## src/rtl/fifo_wr_pkg.sv

```systemverilog
// Shared types and constants for the FIFO write-side packer.
// Optional stats counters are enabled with FIFO_WR_STATS_EN.
package fifo_wr_pkg;

  localparam int IN_W_DEF   = 8;
  localparam int DATA_W_DEF = 32;
  localparam int STAT_W     = 16;

  typedef struct packed {
    logic                  last;
    logic [DATA_W_DEF-1:0] data;
  } wr_entry_t;

  function automatic logic [STAT_W-1:0] sat_inc(
    input logic [STAT_W-1:0] v
  );
    return (&v) ? v : v + STAT_W'(1);
  endfunction

endpackage

```

## src/rtl/fifo_wr_packer_if.sv

```systemverilog
// Beat stream plus FIFO write port of the write-side packer.
// master drives the stream and full flag; slave is the packer.
interface fifo_wr_packer_if
  import fifo_wr_pkg::*;
#(
  parameter int IN_WIDTH   = IN_W_DEF,
  parameter int DATA_WIDTH = DATA_W_DEF
);

  logic                  s_valid;
  logic                  s_ready;
  logic [IN_WIDTH-1:0]   s_data;
  logic                  s_last;
  logic                  fifo_full;
  logic                  fifo_wr_en;
  logic [DATA_WIDTH-1:0] fifo_wdata;
  logic                  pkt_done;

  modport master (
    output s_valid,
    output s_data,
    output s_last,
    output fifo_full,
    input  s_ready,
    input  fifo_wr_en,
    input  fifo_wdata,
    input  pkt_done
  );

  modport slave (
    input  s_valid,
    input  s_data,
    input  s_last,
    input  fifo_full,
    output s_ready,
    output fifo_wr_en,
    output fifo_wdata,
    output pkt_done
  );

endinterface

```

## src/rtl/fifo_wr_skid2.sv

```systemverilog
// Two-entry word queue between the packer and the FIFO write port.
// Stats option (FIFO_WR_STATS_EN) does not affect this block.
module fifo_wr_skid2
  import fifo_wr_pkg::*;
(
  input  logic      wr_clk,
  input  logic      rst,
  input  logic      push,
  input  wr_entry_t push_entry,
  input  logic      pop,
  output logic [1:0] cnt,
  output wr_entry_t head
);

  wr_entry_t mem [2];
  logic      hptr;
  logic      tptr;

  always_ff @(posedge wr_clk) begin
    if (rst) begin
      mem[0] <= '0;
      mem[1] <= '0;
      hptr   <= 1'b0;
      tptr   <= 1'b0;
      cnt    <= 2'd0;
    end else begin
      if (push) begin
        mem[tptr] <= push_entry;
        tptr      <= ~tptr;
      end
      if (pop) begin
        hptr <= ~hptr;
      end
      unique case (1'b1)
        push && !pop: cnt <= cnt + 2'd1;
        pop && !push: cnt <= cnt - 2'd1;
        default:      cnt <= cnt;
      endcase
    end
  end

  assign head = mem[hptr];

endmodule

```

## src/rtl/fifo_wr_packer.sv

```systemverilog
// Packs IN_WIDTH beats little-endian into FIFO words via a 2-deep queue.
// Define FIFO_WR_STATS_EN to add saturating write/packet/stall counters.
module fifo_wr_packer
  import fifo_wr_pkg::*;
#(
  parameter int IN_WIDTH   = IN_W_DEF,
  parameter int DATA_WIDTH = DATA_W_DEF
) (
  input  logic               wr_clk,
  input  logic               rst,
  fifo_wr_packer_if.slave    bus
`ifdef FIFO_WR_STATS_EN
  ,
  output logic [STAT_W-1:0]  words_written,
  output logic [STAT_W-1:0]  pkts_written,
  output logic [STAT_W-1:0]  stall_cycles
`endif
);

  localparam int RATIO = DATA_WIDTH / IN_WIDTH;
  localparam int LW    = $clog2(RATIO);
  localparam logic [LW-1:0] LAST_LANE = LW'(RATIO - 1);

  logic [LW-1:0]         lane;
  logic [DATA_WIDTH-1:0] acc;
  logic [DATA_WIDTH-1:0] acc_nxt;
  logic                  accept;
  logic                  close;
  logic                  wr_en;
  logic                  done_q;
  logic [1:0]            cnt;
  wr_entry_t             head;
  wr_entry_t             push_entry;

  // Ready depends only on queue occupancy, never on the FIFO flag.
  assign bus.s_ready = (cnt != 2'd2);
  assign accept      = bus.s_valid && bus.s_ready;
  assign close       = accept && (bus.s_last || lane == LAST_LANE);

  always_comb begin
    acc_nxt = acc;
    acc_nxt[lane*IN_WIDTH +: IN_WIDTH] = bus.s_data;
  end

  assign push_entry = '{last: bus.s_last, data: acc_nxt};

  always_ff @(posedge wr_clk) begin
    if (rst) begin
      lane <= '0;
      acc  <= '0;
    end else if (accept) begin
      if (close) begin
        lane <= '0;
        acc  <= '0;
      end else begin
        lane <= lane + LW'(1);
        acc  <= acc_nxt;
      end
    end
  end

  fifo_wr_skid2 u_q (
    .wr_clk     (wr_clk),
    .rst        (rst),
    .push       (close),
    .push_entry (push_entry),
    .pop        (wr_en),
    .cnt        (cnt),
    .head       (head)
  );

  assign wr_en          = (cnt != 2'd0) && !bus.fifo_full;
  assign bus.fifo_wr_en = wr_en;
  assign bus.fifo_wdata = head.data;

  always_ff @(posedge wr_clk) begin
    if (rst) begin
      done_q <= 1'b0;
    end else begin
      done_q <= wr_en && head.last;
    end
  end

  assign bus.pkt_done = done_q;

`ifdef FIFO_WR_STATS_EN
  always_ff @(posedge wr_clk) begin
    if (rst) begin
      words_written <= '0;
      pkts_written  <= '0;
      stall_cycles  <= '0;
    end else begin
      if (wr_en) begin
        words_written <= sat_inc(words_written);
      end
      if (done_q) begin
        pkts_written <= sat_inc(pkts_written);
      end
      if (cnt != 2'd0 && bus.fifo_full) begin
        stall_cycles <= sat_inc(stall_cycles);
      end
    end
  end
`endif

endmodule

```

## src/flat_wrapper.sv

```systemverilog
// flat-port wrapper written by rule: the top's interface ports become plain ports
module fifo_wr_packer_flat import fifo_wr_pkg::*;
#(
  parameter int IN_WIDTH   = IN_W_DEF,
  parameter int DATA_WIDTH = DATA_W_DEF
)
  (wr_clk, rst, bus_s_valid, bus_s_data, bus_s_last, bus_fifo_full, bus_s_ready, bus_fifo_wr_en, bus_fifo_wdata, bus_pkt_done);
  fifo_wr_packer_if #(.IN_WIDTH(IN_WIDTH), .DATA_WIDTH(DATA_WIDTH)) bus_i ();
  input  logic wr_clk;
  input  logic rst;
  input wire logic [$bits(bus_i.s_valid)-1:0] bus_s_valid;
  input wire logic [$bits(bus_i.s_data)-1:0] bus_s_data;
  input wire logic [$bits(bus_i.s_last)-1:0] bus_s_last;
  input wire logic [$bits(bus_i.fifo_full)-1:0] bus_fifo_full;
  output wire logic [$bits(bus_i.s_ready)-1:0] bus_s_ready;
  output wire logic [$bits(bus_i.fifo_wr_en)-1:0] bus_fifo_wr_en;
  output wire logic [$bits(bus_i.fifo_wdata)-1:0] bus_fifo_wdata;
  output wire logic [$bits(bus_i.pkt_done)-1:0] bus_pkt_done;
  assign bus_i.s_valid = bus_s_valid;
  assign bus_i.s_data = bus_s_data;
  assign bus_i.s_last = bus_s_last;
  assign bus_i.fifo_full = bus_fifo_full;
  assign bus_s_ready = bus_i.s_ready;
  assign bus_fifo_wr_en = bus_i.fifo_wr_en;
  assign bus_fifo_wdata = bus_i.fifo_wdata;
  assign bus_pkt_done = bus_i.pkt_done;
  fifo_wr_packer #(.IN_WIDTH(IN_WIDTH), .DATA_WIDTH(DATA_WIDTH)) u_core (.wr_clk(wr_clk), .rst(rst), .bus(bus_i));
endmodule
```

## config.mk

```make
export PLATFORM = ihp-sg13g2
export DESIGN_NAME = fifo_wr_packer_flat
export DESIGN_NICKNAME = d
export VERILOG_FILES = /design/src/rtl/fifo_wr_pkg.sv /design/src/rtl/fifo_wr_packer_if.sv /design/src/rtl/fifo_wr_skid2.sv /design/src/rtl/fifo_wr_packer.sv /design/src/flat_wrapper.sv
export SDC_FILE = /design/constraint.sdc
export NUM_CORES = 1
export LEC_CHECK = 0
export BUFFER_PORTS_ARGS = -buffer_cell sg13g2_buf_1
export CORE_MARGIN = 22
export CORE_UTILIZATION = 55
export DETAILED_ROUTE_END_ITERATION = 8
export PLACE_DENSITY = 0.76
export SLEW_MARGIN = 0
export SYNTH_ARGS = -nofsm -noshare
export SYNTH_HDL_FRONTEND = slang
export SYNTH_SLANG_ARGS = --single-unit
```

## constraint.sdc

```tcl
create_clock -name wr_clk -period 1.3 [get_ports wr_clk]
set_input_delay 0 -clock wr_clk [delete_from_list [all_inputs] [get_ports wr_clk]]
set_output_delay 0 -clock wr_clk [all_outputs]
set_load 0.02 [all_outputs]
```

* After elaboration in Yosys (flattened, before gate mapping)
Memory sizes are Yosys's and may differ from the RTL's. A register that Yosys moved wholly into a read port is not among the register bits.
Cells that the tools add are included.
** Storage, ports and cells
- Bits in registers :: 39
- Latch bits :: 0
- Bits in writable memories :: 66
- Bits in read-only memories :: 0
- Input port bits :: 13
- Output and inout bits :: 35
- Logic and storage cells :: 44
- Memories kept :: 1
** Operators by class
- Add/sub/neg operators :: 4
- Multiply operators :: 0
- Div/mod/pow operators :: 0
- Order comparisons :: 0
- Equality and inequality tests :: 2
- Shifts and indexed selects :: 2
- Multiplexer cells :: 14
- Bitwise gates (word level) :: 2
- Reductions and logical operators :: 13
** Memory list
- u_core.u_q.mem :: depth 2, width 33, read ports 1, clocked after Yosys merged registers in 1, write ports 2, line fifo_wr_skid2.sv:15 : wr_entry_t mem [2];
** Operators by type and width (count)
- $neg A5 Y34 :: 1
- $shift A8 B34 Y32 const A :: 1
- $shiftx A8 B34 Y32 :: 1
- $mux W33 :: 1
- $reduce_or A33 Y1 :: 1
- $bwmux W32 :: 1
- $mux W32 :: 1
- $mux W1 :: 9
- $logic_and A1 B1 Y1 :: 6
- $add A2 B1 Y2 const B :: 2
- $pmux W2 S2 :: 1
- $reduce_bool A2 Y1 :: 2
- $logic_not A1 Y1 :: 3
- $eq A2 B2 Y1 const B :: 1
- $mux W2 :: 1
- $ne A2 B2 Y1 const B :: 1
- $not A1 Y1 :: 2
- $sub A2 B1 Y2 const B :: 1
- $logic_or A1 B1 Y1 :: 1

* Depth between registers and ports, before layout
Gate-level depths: netlist (run 1).
- Depth in word-level cells :: 8
- Gate-level depth with buffers :: 8
- Depth with buffers taken out :: 5

* Hierarchy
Synthesis (run 1) repeated with hierarchy kept, for this count alone.
** Second synthesis, totals
- Cell total of the unflattened synthesis :: 553
- Area, all modules :: 9935.6 um2
** By module, submodules not included
- fifo_wr_skid2 :: instances 1, cells each 349, area each 6633.4 um2, seq. area each 3478.2 um2
- fifo_wr_packer :: instances 1, cells each 204, area each 3302.2 um2, seq. area each 1714.6 um2

* Least setup slack after synthesis (run 1)
No wires, ideal clock.
- Path type :: register -> register
- From :: reg u_core.lane[1]
- To :: mem u_core.u_q.mem[1][23] (netlist name)
- Setup time :: 0.128 ns
- Arrival time :: 0.942 ns
- Required time :: 1.172 ns
- Slack :: 0.230 ns
- Cell stages (with the launch flop) :: 7
- Buffers on the path :: 2
- Clock period less this slack :: 1.070 ns
- Cell sequence :: dfrbpq_1 buf_16 a21oi_2 nor4_2 buf_8 nor2_2 nor3_2
** RTL lines
- start: declaration :: line fifo_wr_packer.sv:24 : logic [LW-1:0] lane;
- start signal: assignment :: line fifo_wr_packer.sv:56 : lane <= lane + LW'(1);
- end: declaration :: line fifo_wr_skid2.sv:15

==> results of run 1 <==
[sequential cells by signal, indices dropped and copies added, names as in the netlist, named ones only]
name,count
u_core.acc,32
u_core.bus.pkt_done,1
u_core.lane,2
u_core.u_q.mem,66
u_core.u_q.tptr,1
u_core.u_q.hptr,1
u_core.u_q.cnt,2
[power groups by stage]
stage	combinational [mW]	sequential [mW]	clock [mW]
final	0.690	4.62	1.72
after CTS	0.691	4.62	1.75
after global placement	0.671	4.67	0
after floorplan	0.528	4.65	0
after global routing	0.754	4.63	1.86
after detailed placement	0.682	4.67	0
[cells in the final DEF, fill, tap and decap left out, drive strengths merged]
cell type,instances
inv,11
nor3,67
tiehi,106
mux2,66
nand3b,2
a21oi,8
o21ai,4
buf,125
a22oi,24
nand3,2
nand2,7
xor2,2
nand4,2
nor4,2
a21o,1
nor2,157
nor2b,5
dlygate4sd3,3
and2,8
dfrbpq,106
[layer usage]
metal	routed length (µm)	vias to the layer above	GRT usage, %
Metal5	0	-	0
Metal4	248	0	0.1857
Metal3	7416	42	11.62
Metal2	9593	1744	18.73
Metal1	-	2093	-
[through the flow]
stage,cells,worst slack [ps],utilization (%)
2_1_floorplan,617,229.7,-
3_3_place_gp,682,111.4,62.76
3_5_place_dp,682,79.54,62.76
4_1_cts,708,64.28,65.41
5_1_grt,708,4.427,65.43
6_report,708,86.65,65.43
[how the worst max path moves through the flow]
stage / from / end / cells after the start
3_5_place_dp: u_core.u_q.cnt[1]$_SDFFE_PP0P_ / u_core.u_q.mem[0][11]$_SDFFCE_PN0P_ / 7
5_1_grt: register / bus_fifo_wdata[23] / 3
6_report: u_core.lane[1]$_SDFFE_PP0P_ / u_core.u_q.mem[0][12]$_SDFFCE_PN0P_ / 6
2_1_floorplan: u_core.lane[1]$_SDFFE_PP0P_ / u_core.u_q.mem[1][23]$_SDFFCE_PN0P_ / 6
3_3_place_gp: u_core.u_q.cnt[0]$_SDFFE_PP0P_ / u_core.u_q.mem[1][28]$_SDFFCE_PN0P_ / 6
4_1_cts: u_core.u_q.cnt[1]$_SDFFE_PP0P_ / u_core.u_q.mem[0][11]$_SDFFCE_PN0P_ / 7
[kinds of logic (layout without fill, tap and decap cells)]
| family | count (synthesis) | after routing | synth area share (%) |
|---|---|---|---|
| flip-flops | 106 | 106 | 51.28 |
| buffers and inverters | 48 | 139 | 6.539 |
| AND/OR/NAND/NOR | 252 | 252 | 26.01 |
| other | 1 | 106 | 0.07167 |
| XOR/XNOR | 2 | 2 | 0.2867 |
| multiplexers | 66 | 66 | 11.82 |
| AO/OA/AOI/OAI | 37 | 37 | 3.986 |
[what timing repair did]
| action | CTS | global route |
|---|---|---|
| gates resized for setup | 1 | 1 |
| hold endpoints to repair | 5 | 0 |
| setup endpoints to repair | 23 | 35 |
| hold buffers | 3 | 0 |
| pin swaps | 0 | 0 |
[tightest hold or removal path: cells and delay by family]
family / cells / cell delay, ps
AO/OA/AOI/OAI: 2 / 120
buffers and inverters: 1 / 110
AND/OR/NAND/NOR: 2 / 110
[final cells by class]
type                    count  area share, %
flip-flops and latches    106          44.33
multi-input cells         357          36.44
repair buffers            111          8.780
tie cells                 106          6.565
clock buffers              17          3.345
clock inverters             6         0.2787
inverters                   5         0.2632
==> flow_summary.toml, run 1 <==
[synth]
yosys-top-cells-count = "nor2_1 (109), dfrbpq_1 (106), mux2_1 (66)"
ys.warnings.count = 1
ys.flop_type = "dfrbpq_1"
netlist_instances = 512
syn_area_per_cell_um2 = 19.78
yosys-top-cells-area = "dfrbpq_1 (51%), mux2_1 (12%), nor3_2 (9.5%), nor2_1 (7.8%), nor2_2 (5.2%)"
synth_top_area_share_pct = 51.28
synth_most_common_cell = "nor2_1"
synth-seq-cells = 106
seq_area_frac_synth_pct = 51.28
synth_area_um2 = 10130
synth_top_cell_by_area = "dfrbpq_1"
ys_types = 29

[global_route]
grt_pass1_vias = 4186
grt_pass1_wl_um = 27220
antenna_found_initial = 0
grt-ovfl-total = 0
grt_max_degree = 17
gr-usage-all-layers_pct = 7.422

[critical_path]
critPathMaxFanout = 8
critPathArrivalTime_ps = 1430
reg2reg_depth = 6
cp_num_buf_inv = 2
cp.required_ps = 1520
crit-reg2reg-capture = "u_core.u_q.mem[0][12]$_SDFFCE_PN0P_"
cp_common_cell = "buf_2"
max_stage_delay_ps = 240
start_kind = "register"
crit_type = "register to register"
critPathCaptureType = "register"
rrSetupSlack_ps = 90
crit_path_cell_trace = "a21o_1 -> nand4_1 -> buf_2 -> buf_2 -> nor2_1 -> nor3_2"
slowest_stage = "dfrbpq_1"
r2r_start = "u_core.lane[1]$_SDFFE_PP0P_"
path_delay_family = "simple AND/OR/NAND/NOR gates"

[layout]
nFillCells = 886
seq_area_um2 = 5195
multiInputGateArea_um2 = 4269
drive_gt1_share_pct = 23.45
area_growth_pct = 15.69
nets = 717
postLayoutCellArea_um2 = 11720
insertedDiodeCount = 0

[routing]
viasPerCell = 5.479
postRouteAntennaNets = 0
routedWlPerCell_um = 24.38
drc_errors = 0
vias = 3879
firstDrtPassIters = 4
wl_um = 17260
drt_iter0_markers = 198

[floorplan]
num_rows = 35
core_area_um2 = 17910
start_util_pct = 56.56
die_h_um = 179.7
dieArea_um2 = 32290
taps = 0
die_x_um = 179.7
ios = 48

[placed_design]
place_area_um2 = 11240
place_hpwl_um = 13350
gp_congestion = 0.4802
portBuffers = 47

[sta]
fin_worst_skew_ps = 5.129
rsz0062_at_grt = "false"
hold_viol_final = 0
setup_viol = 0
tightest_slew_ps = 318.4
drv_fanout = 1
tns_ps = 0
drv_slew = 0
period_minus_slack_ps = 1213
relSlewSlack_pct = 87.30
max_freq_mhz = 824.2
fin_crit_sh_pct = 93.33
holdWs_ps = 52.73

[clock_network]
htree_levels = 4
cts-buffers-inserted = 17
clock_path_buffers = 2
clk_pin_slew_ps = 40
numClockSinks = 106
ctsRootBufferMaster = "buf_4"
clk_latency_ps = 340
cts_tree = "built"
post-cts-setup-buffers = 0

[power_and_ir_drop]
sw_frac_of_total_pct = 17.48
peakVddDrop_mv = 6.824
combPwrFrac_pct = 9.8
pwr-share-seq_pct = 65.8
finalPower_mw = 7.032
power_density_nw_per_um2 = 600.1
power.switching_mw = 1.230
p_clk_share_pct = 24.4
intPower_mw = 5.802
leakage_nw = 447.4

[status]
violations = "max-fanout violations"
run_status = "finished, violations left"

[hold_path]
hold_path_end = "u_core.u_q.cnt[1]$_SDFFE_PP0P_"
hp-class = "input pin to register"
whs_path_depth = 5
min_from = "bus_s_valid"

[job]
maxCapViolCount = 0
(Power assumes the default switching activity.)
==> inputs of run 2 (changes only) <==
--- a/constraint.sdc
+++ b/constraint.sdc
@@ -3,2 +3,2 @@
 set_output_delay 0 -clock wr_clk [all_outputs]
-set_load 0.02 [all_outputs]
+set_load 0.005 [all_outputs]
==> run 2 against run 1 <==
Effect of this change: the flow still finishes with violations (max-fanout violations); setup slack gained 5.0 ps; fmax is 0.41% higher; critical path depth is the same; core utilization is 0.21 points higher; critical path type unchanged; highest routed layer unchanged.
==> flow_summary.toml, run 2 (synthesis results as in run 1) <==
[global_route]
grt-ovfl-total = 0
grt_pass1_wl_um = 27350
grt_max_degree = 17
gr-usage-all-layers_pct = 7.441
antenna_found_initial = 0
grt_pass1_vias = 4285

[sta]
max_freq_mhz = 827.5
period_minus_slack_ps = 1208
holdWs_ps = 53.88
fin_crit_sh_pct = 92.95
drv_fanout = 1
fin_worst_skew_ps = 3.613
tns_ps = 0
rsz0062_at_grt = "false"
drv_slew = 0
tightest_slew_ps = 324.2
setup_viol = 0
relSlewSlack_pct = 87.07
hold_viol_final = 0

[job]
maxCapViolCount = 0

[routing]
firstDrtPassIters = 4
viasPerCell = 5.502
drt_iter0_markers = 156
routedWlPerCell_um = 24.03
wl_um = 17040
vias = 3901
drc_errors = 0
postRouteAntennaNets = 0

[critical_path]
rrSetupSlack_ps = 90
start_kind = "register"
slowest_stage = "dfrbpq_1"
critPathArrivalTime_ps = 1430
reg2reg_depth = 6
critPathCaptureType = "register"
max_stage_delay_ps = 230
critPathMaxFanout = 8
crit-reg2reg-capture = "u_core.u_q.mem[1][24]$_SDFFCE_PN0P_"
r2r_start = "u_core.lane[0]$_SDFFE_PP0P_"
crit_path_cell_trace = "a21o_1 -> nand4_1 -> buf_4 -> buf_1 -> nor2_1 -> nor3_2"
crit_type = "register to register"
cp.required_ps = 1520

[hold_path]
min_from = "bus_s_valid"
whs_path_depth = 5
hold_path_end = "u_core.u_q.cnt[1]$_SDFFE_PP0P_"
hp-class = "input pin to register"

[clock_network]
cts-buffers-inserted = 17
htree_levels = 4
clk_latency_ps = 340
clk_pin_slew_ps = 40
ctsRootBufferMaster = "buf_4"
numClockSinks = 106
clock_path_buffers = 2
cts_tree = "built"

[power_and_ir_drop]
combPwrFrac_pct = 9.3
p_clk_share_pct = 24.7
power.switching_mw = 1.188
leakage_nw = 450.2
peakVddDrop_mv = 9.599
sw_frac_of_total_pct = 16.99
pwr-share-seq_pct = 66.1
power_density_nw_per_um2 = 595.0
intPower_mw = 5.806

[status]
run_status = "finished, violations left"
violations = "max-fanout violations"

[layout]
final_common_cell = "nor2_1"
reg_top3 = "u_core.u_q.mem: 66 flops, u_core.acc: 32 flops"
layout_common_cells = "nor2_1 (109), tiehi (106), dfrbpq_1 (105)"
postLayoutCellArea_um2 = 11760
nets = 718
largest_register = "u_core.u_q.mem"
area_growth_pct = 16.07
insertedDiodeCount = 0
drive_gt1_share_pct = 23.55
largest_reg_flops = 66
nFillCells = 868

[floorplan]
ios = 48
dieArea_um2 = 32290
die_x_um = 179.7
num_rows = 35
core_area_um2 = 17910
die_h_um = 179.7
start_util_pct = 56.56
taps = 0

[placed_design]
portBuffers = 47
gp_congestion = 0.4818
place_hpwl_um = 13090
place_area_um2 = 11240
==> run 2: worst max-delay path: cells and delay by family, from the launching register on <==
family / cells / cell delay (ps)
DFF: 1 / 230
and+or+nand+nor: 3 / 350
buffers and inverters: 2 / 310
AOI/OAI and AO/OA: 1 / 200
==> run 2: routing by layer <==
metal	part of all wire (%)	wire, µm	GRT usage [%]
Metal2	55	9332	18.64
Metal3	44	7429	11.75
Metal4	1.6	275	0.1857
Metal5	0	0	0
==> run 2: cell type report <==
| type | instances | area (µm²) | share of cell area, % |
|---|---|---|---|
| sequential | 106 | 5195 | 44.19 |
| multi-input combinational | 357 | 4269 | 36.32 |
| timing repair buffer | 112 | 1067 | 9.075 |
| tie | 106 | 769.3 | 6.544 |
| clock buffer | 17 | 391.9 | 3.334 |
| clock inverter | 6 | 32.66 | 0.2778 |
| inverter | 5 | 30.84 | 0.2624 |
==> run 2: how the worst max path moves through the flow <==
stage          cells past startpoint                                  end                      startpoint
3_3_place_gp                       6  u_core.u_q.mem[1][27]$_SDFFCE_PN0P_  u_core.u_q.cnt[0]$_SDFFE_PP0P_
6_report                           6  u_core.u_q.mem[1][24]$_SDFFCE_PN0P_     u_core.lane[0]$_SDFFE_PP0P_
4_1_cts                            7  u_core.u_q.mem[1][24]$_SDFFCE_PN0P_  u_core.u_q.cnt[1]$_SDFFE_PP0P_
3_5_place_dp                       7  u_core.u_q.mem[1][24]$_SDFFCE_PN0P_  u_core.u_q.cnt[1]$_SDFFE_PP0P_
5_1_grt                            6  u_core.u_q.mem[1][24]$_SDFFCE_PN0P_     u_core.lane[0]$_SDFFE_PP0P_
2_1_floorplan                      6  u_core.u_q.mem[1][23]$_SDFFCE_PN0P_     u_core.lane[1]$_SDFFE_PP0P_
==> run 2: what timing repair did <==
action	4_1_cts	5_1_grt
hold buffers	3	0
hold endpoints to repair	5	0
setup buffers	0	2
setup endpoints to repair	2	35
pin swaps	0	1
gates resized for setup	1	1
==> run 2: metrics by stage <==
stage / setup WS, ps / utilization (%) / instances / power (mW)
after CTS: 40.65 / 65.44 / 707 / 7.030
after global placement: 135.7 / 62.79 / 681 / 5.295
after floorplan: 229.7 / - / 617 / 5.135
final: 91.60 / 65.64 / 709 / 6.994
after detailed placement: 60.53 / 62.79 / 681 / 5.310
after global routing: 7.274 / 65.64 / 709 / 7.206
==> run 2: power by group through the flow <==
stage / registers, mW / logic (mW) / clock network, mW
floorplan: 4.65 / 0.485 / 0
global placement: 4.67 / 0.629 / 0
detailed placement: 4.67 / 0.640 / 0
CTS: 4.62 / 0.649 / 1.76
global route: 4.63 / 0.717 / 1.86
finish: 4.62 / 0.648 / 1.72
==> inputs of run 3 (changes only) <==
Settings changed: ABC_AREA from default to 1, PLACE_DENSITY 0.76 to 0.77.
==> run 3 against run 2 <==
Effect of this change: the run still ends with max-fanout violations unresolved; combinational power is 22% higher; total power rose by 2.4%; worst hold slack improved by 25 ps; clock skew decreased by 0.75 ps; first-iteration DRC count rose by 47%; sequential share of layout area up 3.2 points.
==> flow_summary.toml, run 3 <==
[sta]
max_freq_mhz = 813.4
tightest_slew_ps = 238.4
rsz0062_at_grt = "false"
fin_crit_sh_pct = 94.57
setup_viol = 0
tns_ps = 0
fin_worst_skew_ps = 2.862
hold_viol_final = 0
period_minus_slack_ps = 1229
drv_fanout = 1
relSlewSlack_pct = 90.49
drv_slew = 0
setup_ws_ps = 70.54

[routing]
drc_errors = 0
vias = 4322
firstDrtPassIters = 4
routedWlPerCell_um = 20.83
wl_um = 16730
postRouteAntennaNets = 0
viasPerCell = 5.382
drt_iter0_markers = 230

[floorplan]
taps = 0
ios = 48
core_area_um2 = 16050
dieArea_um2 = 29930
die_x_um = 173.0
start_util_pct = 57.04
die_h_um = 173.0
num_rows = 33

[layout]
largest_reg_flops = 66
nFillCells = 815
largest_register = "u_core.u_q.mem"
nets = 812
multiInputGateArea_um2 = 3086
area_growth_pct = 19.68
reg_top3 = "u_core.u_q.mem: 66 flops, u_core.acc: 32 flops"
layout_common_cells = "nand2_1 (130), o21ai_1 (124), tiehi (106)"
postLayoutCellArea_um2 = 10960
seq_area_um2 = 5196
final_common_cell = "nand2_1"
drive_gt1_share_pct = 5.978
stdcell_count = 803
insertedDiodeCount = 0

[status]
run_status = "finished, violations left"
violations = "max-fanout violations"

[critical_path]
rrSetupSlack_ps = 70
r2r_start = "u_core.u_q.cnt[0]$_SDFFE_PP0P_"
cp.required_ps = 1500
critPathArrivalTime_ps = 1430
critPathCaptureType = "register"
crit_type = "register to register"
critPathMaxFanout = 8
start_kind = "register"
crit_start = "u_core.u_q.cnt[0]$_SDFFE_PP0P_"

[synth]
synth-seq-cells = 106
netlist_instances = 593
synth_most_common_cell = "nand2_1"
syn_area_per_cell_um2 = 15.44
yosys-top-cells-area = "dfrbpq_1 (57%), o21ai_1 (12%), nand2_1 (10%), inv_1 (4.8%), a22oi_1 (3.8%)"
synth_area_um2 = 9154
seq_area_frac_synth_pct = 56.74
ys.flop_type = "dfrbpq_1"
synth_top_area_share_pct = 56.74
ys_types = 21
synth_top_cell_by_area = "dfrbpq_1"
yosys-top-cells-count = "nand2_1 (130), o21ai_1 (124), dfrbpq_1 (106)"
ys.warnings.count = 1

[power_and_ir_drop]
power_density_nw_per_um2 = 653.6
peakVddDrop_mv = 8.333
leakage_nw = 363.3

[placed_design]
gp_congestion = 0.4998
place_hpwl_um = 13100
place_area_um2 = 10450
placed_cells = 775
portBuffers = 47
dp_slack_ps = 90.08

[global_route]
grt_pass1_wl_um = 27120
grt-ovfl-total = 0
grt_max_degree = 17
gr-usage-all-layers_pct = 7.770
antenna_found_initial = 0
grt_pass1_vias = 4364

[job]
maxCapViolCount = 0

[clock_network]
cts_tree = "built"
clk_pin_slew_ps = 40
htree_levels = 4
numClockSinks = 106
ctsRootBufferMaster = "buf_4"
clk_latency_ps = 340
clock_path_buffers = 2
cts-buffers-inserted = 17

[hold_path]
min_from = "bus_s_data[2]"
hp-class = "input pin to register"
run 3: changes by cell type in the layout (fill, tap and decap cells not counted), moves of 59 or more:
cell | before | now
nand2_1 | 5 | 130
nor2_1 | 109 | 45
o21ai_1 | 4 | 124
nor3_2 | 59 | 0
inv_1 | 9 | 86
mux2_1 | 66 | 0
run 3: final timing paths:
path | to | depth (start not counted)
worst max-delay path | u_core.u_q.mem[0][25]$_SDFFCE_PN0P_ | 10
worst min-delay path | u_core.u_q.mem[1][2]$_SDFFCE_PN0P_ | 5
worst max register to register | u_core.u_q.mem[0][25]$_SDFFCE_PN0P_ | 10
worst min register to register | u_core.u_q.hptr$_SDFFE_PP0P_ | 1
run 3: power by group:
| group | switching [mW] | internal (mW) | total (mW) |
|---|---|---|---|
| sequential | 0.0592 | 4.59 | 4.65 |
| clock | 0.775 | 0.943 | 1.72 |
| combinational | 0.528 | 0.263 | 0.791 |
run 3: kinds of logic after synthesis:
| logic type | count (synthesis) | share of synthesized area (%) |
|---|---|---|
| xor+xnor | 1 | 0.1586 |
| buf+inv | 120 | 9.476 |
| flops | 106 | 56.74 |
| other cells | 1 | 0.07930 |
| simple gates | 193 | 15.84 |
| compound gates | 172 | 17.71 |
run 3: area by class of cell:
cell class / count / share of cell area, %
clock buffers: 17 / 3.577
clock inverters: 6 / 0.2981
inverters: 83 / 4.240
multi-input cells: 366 / 28.17
flip-flops and latches: 106 / 47.43
tie cells: 106 / 7.022
repair buffers: 119 / 9.258
run 3: routing by layer:
layer | up-vias | GRT usage, % | routed length [µm]
Metal5 | - | 0 | 19
Metal4 | 2 | 0.1644 | 812
Metal3 | 147 | 11.74 | 7073
Metal2 | 1868 | 20.19 | 8819
Metal1 | 2305 | - | -
run 3: per-stage QoR:
step                util, %  hold WS (ps)  total power, mW
floorplan                 -         55.55            5.205
global placement      65.11         196.7            5.440
detailed placement    65.11         206.1            5.472
CTS                   68.16         75.15            7.183
global route          68.27         104.7            7.422
finish                68.27         78.71            7.161
run 3: worst max-delay path, stage by stage, from the launching register on:
cell and delay, ps:
dfrbpq_1 220, inv_4 50, nand2_2 40, nand2_2 70, nor2_2 100, nand3_1 190
inv_4 90, buf_8 100, buf_2 110, nand2_1 70, o21ai_1 60
run 3: timing repair:
action | CTS | global route
endpoints found under the setup margin | 0 | 21
resized for setup | 0 | 6
hold buffers | 4 | 0
hold endpoints to repair | 8 | 0
setup buffers | 0 | 1
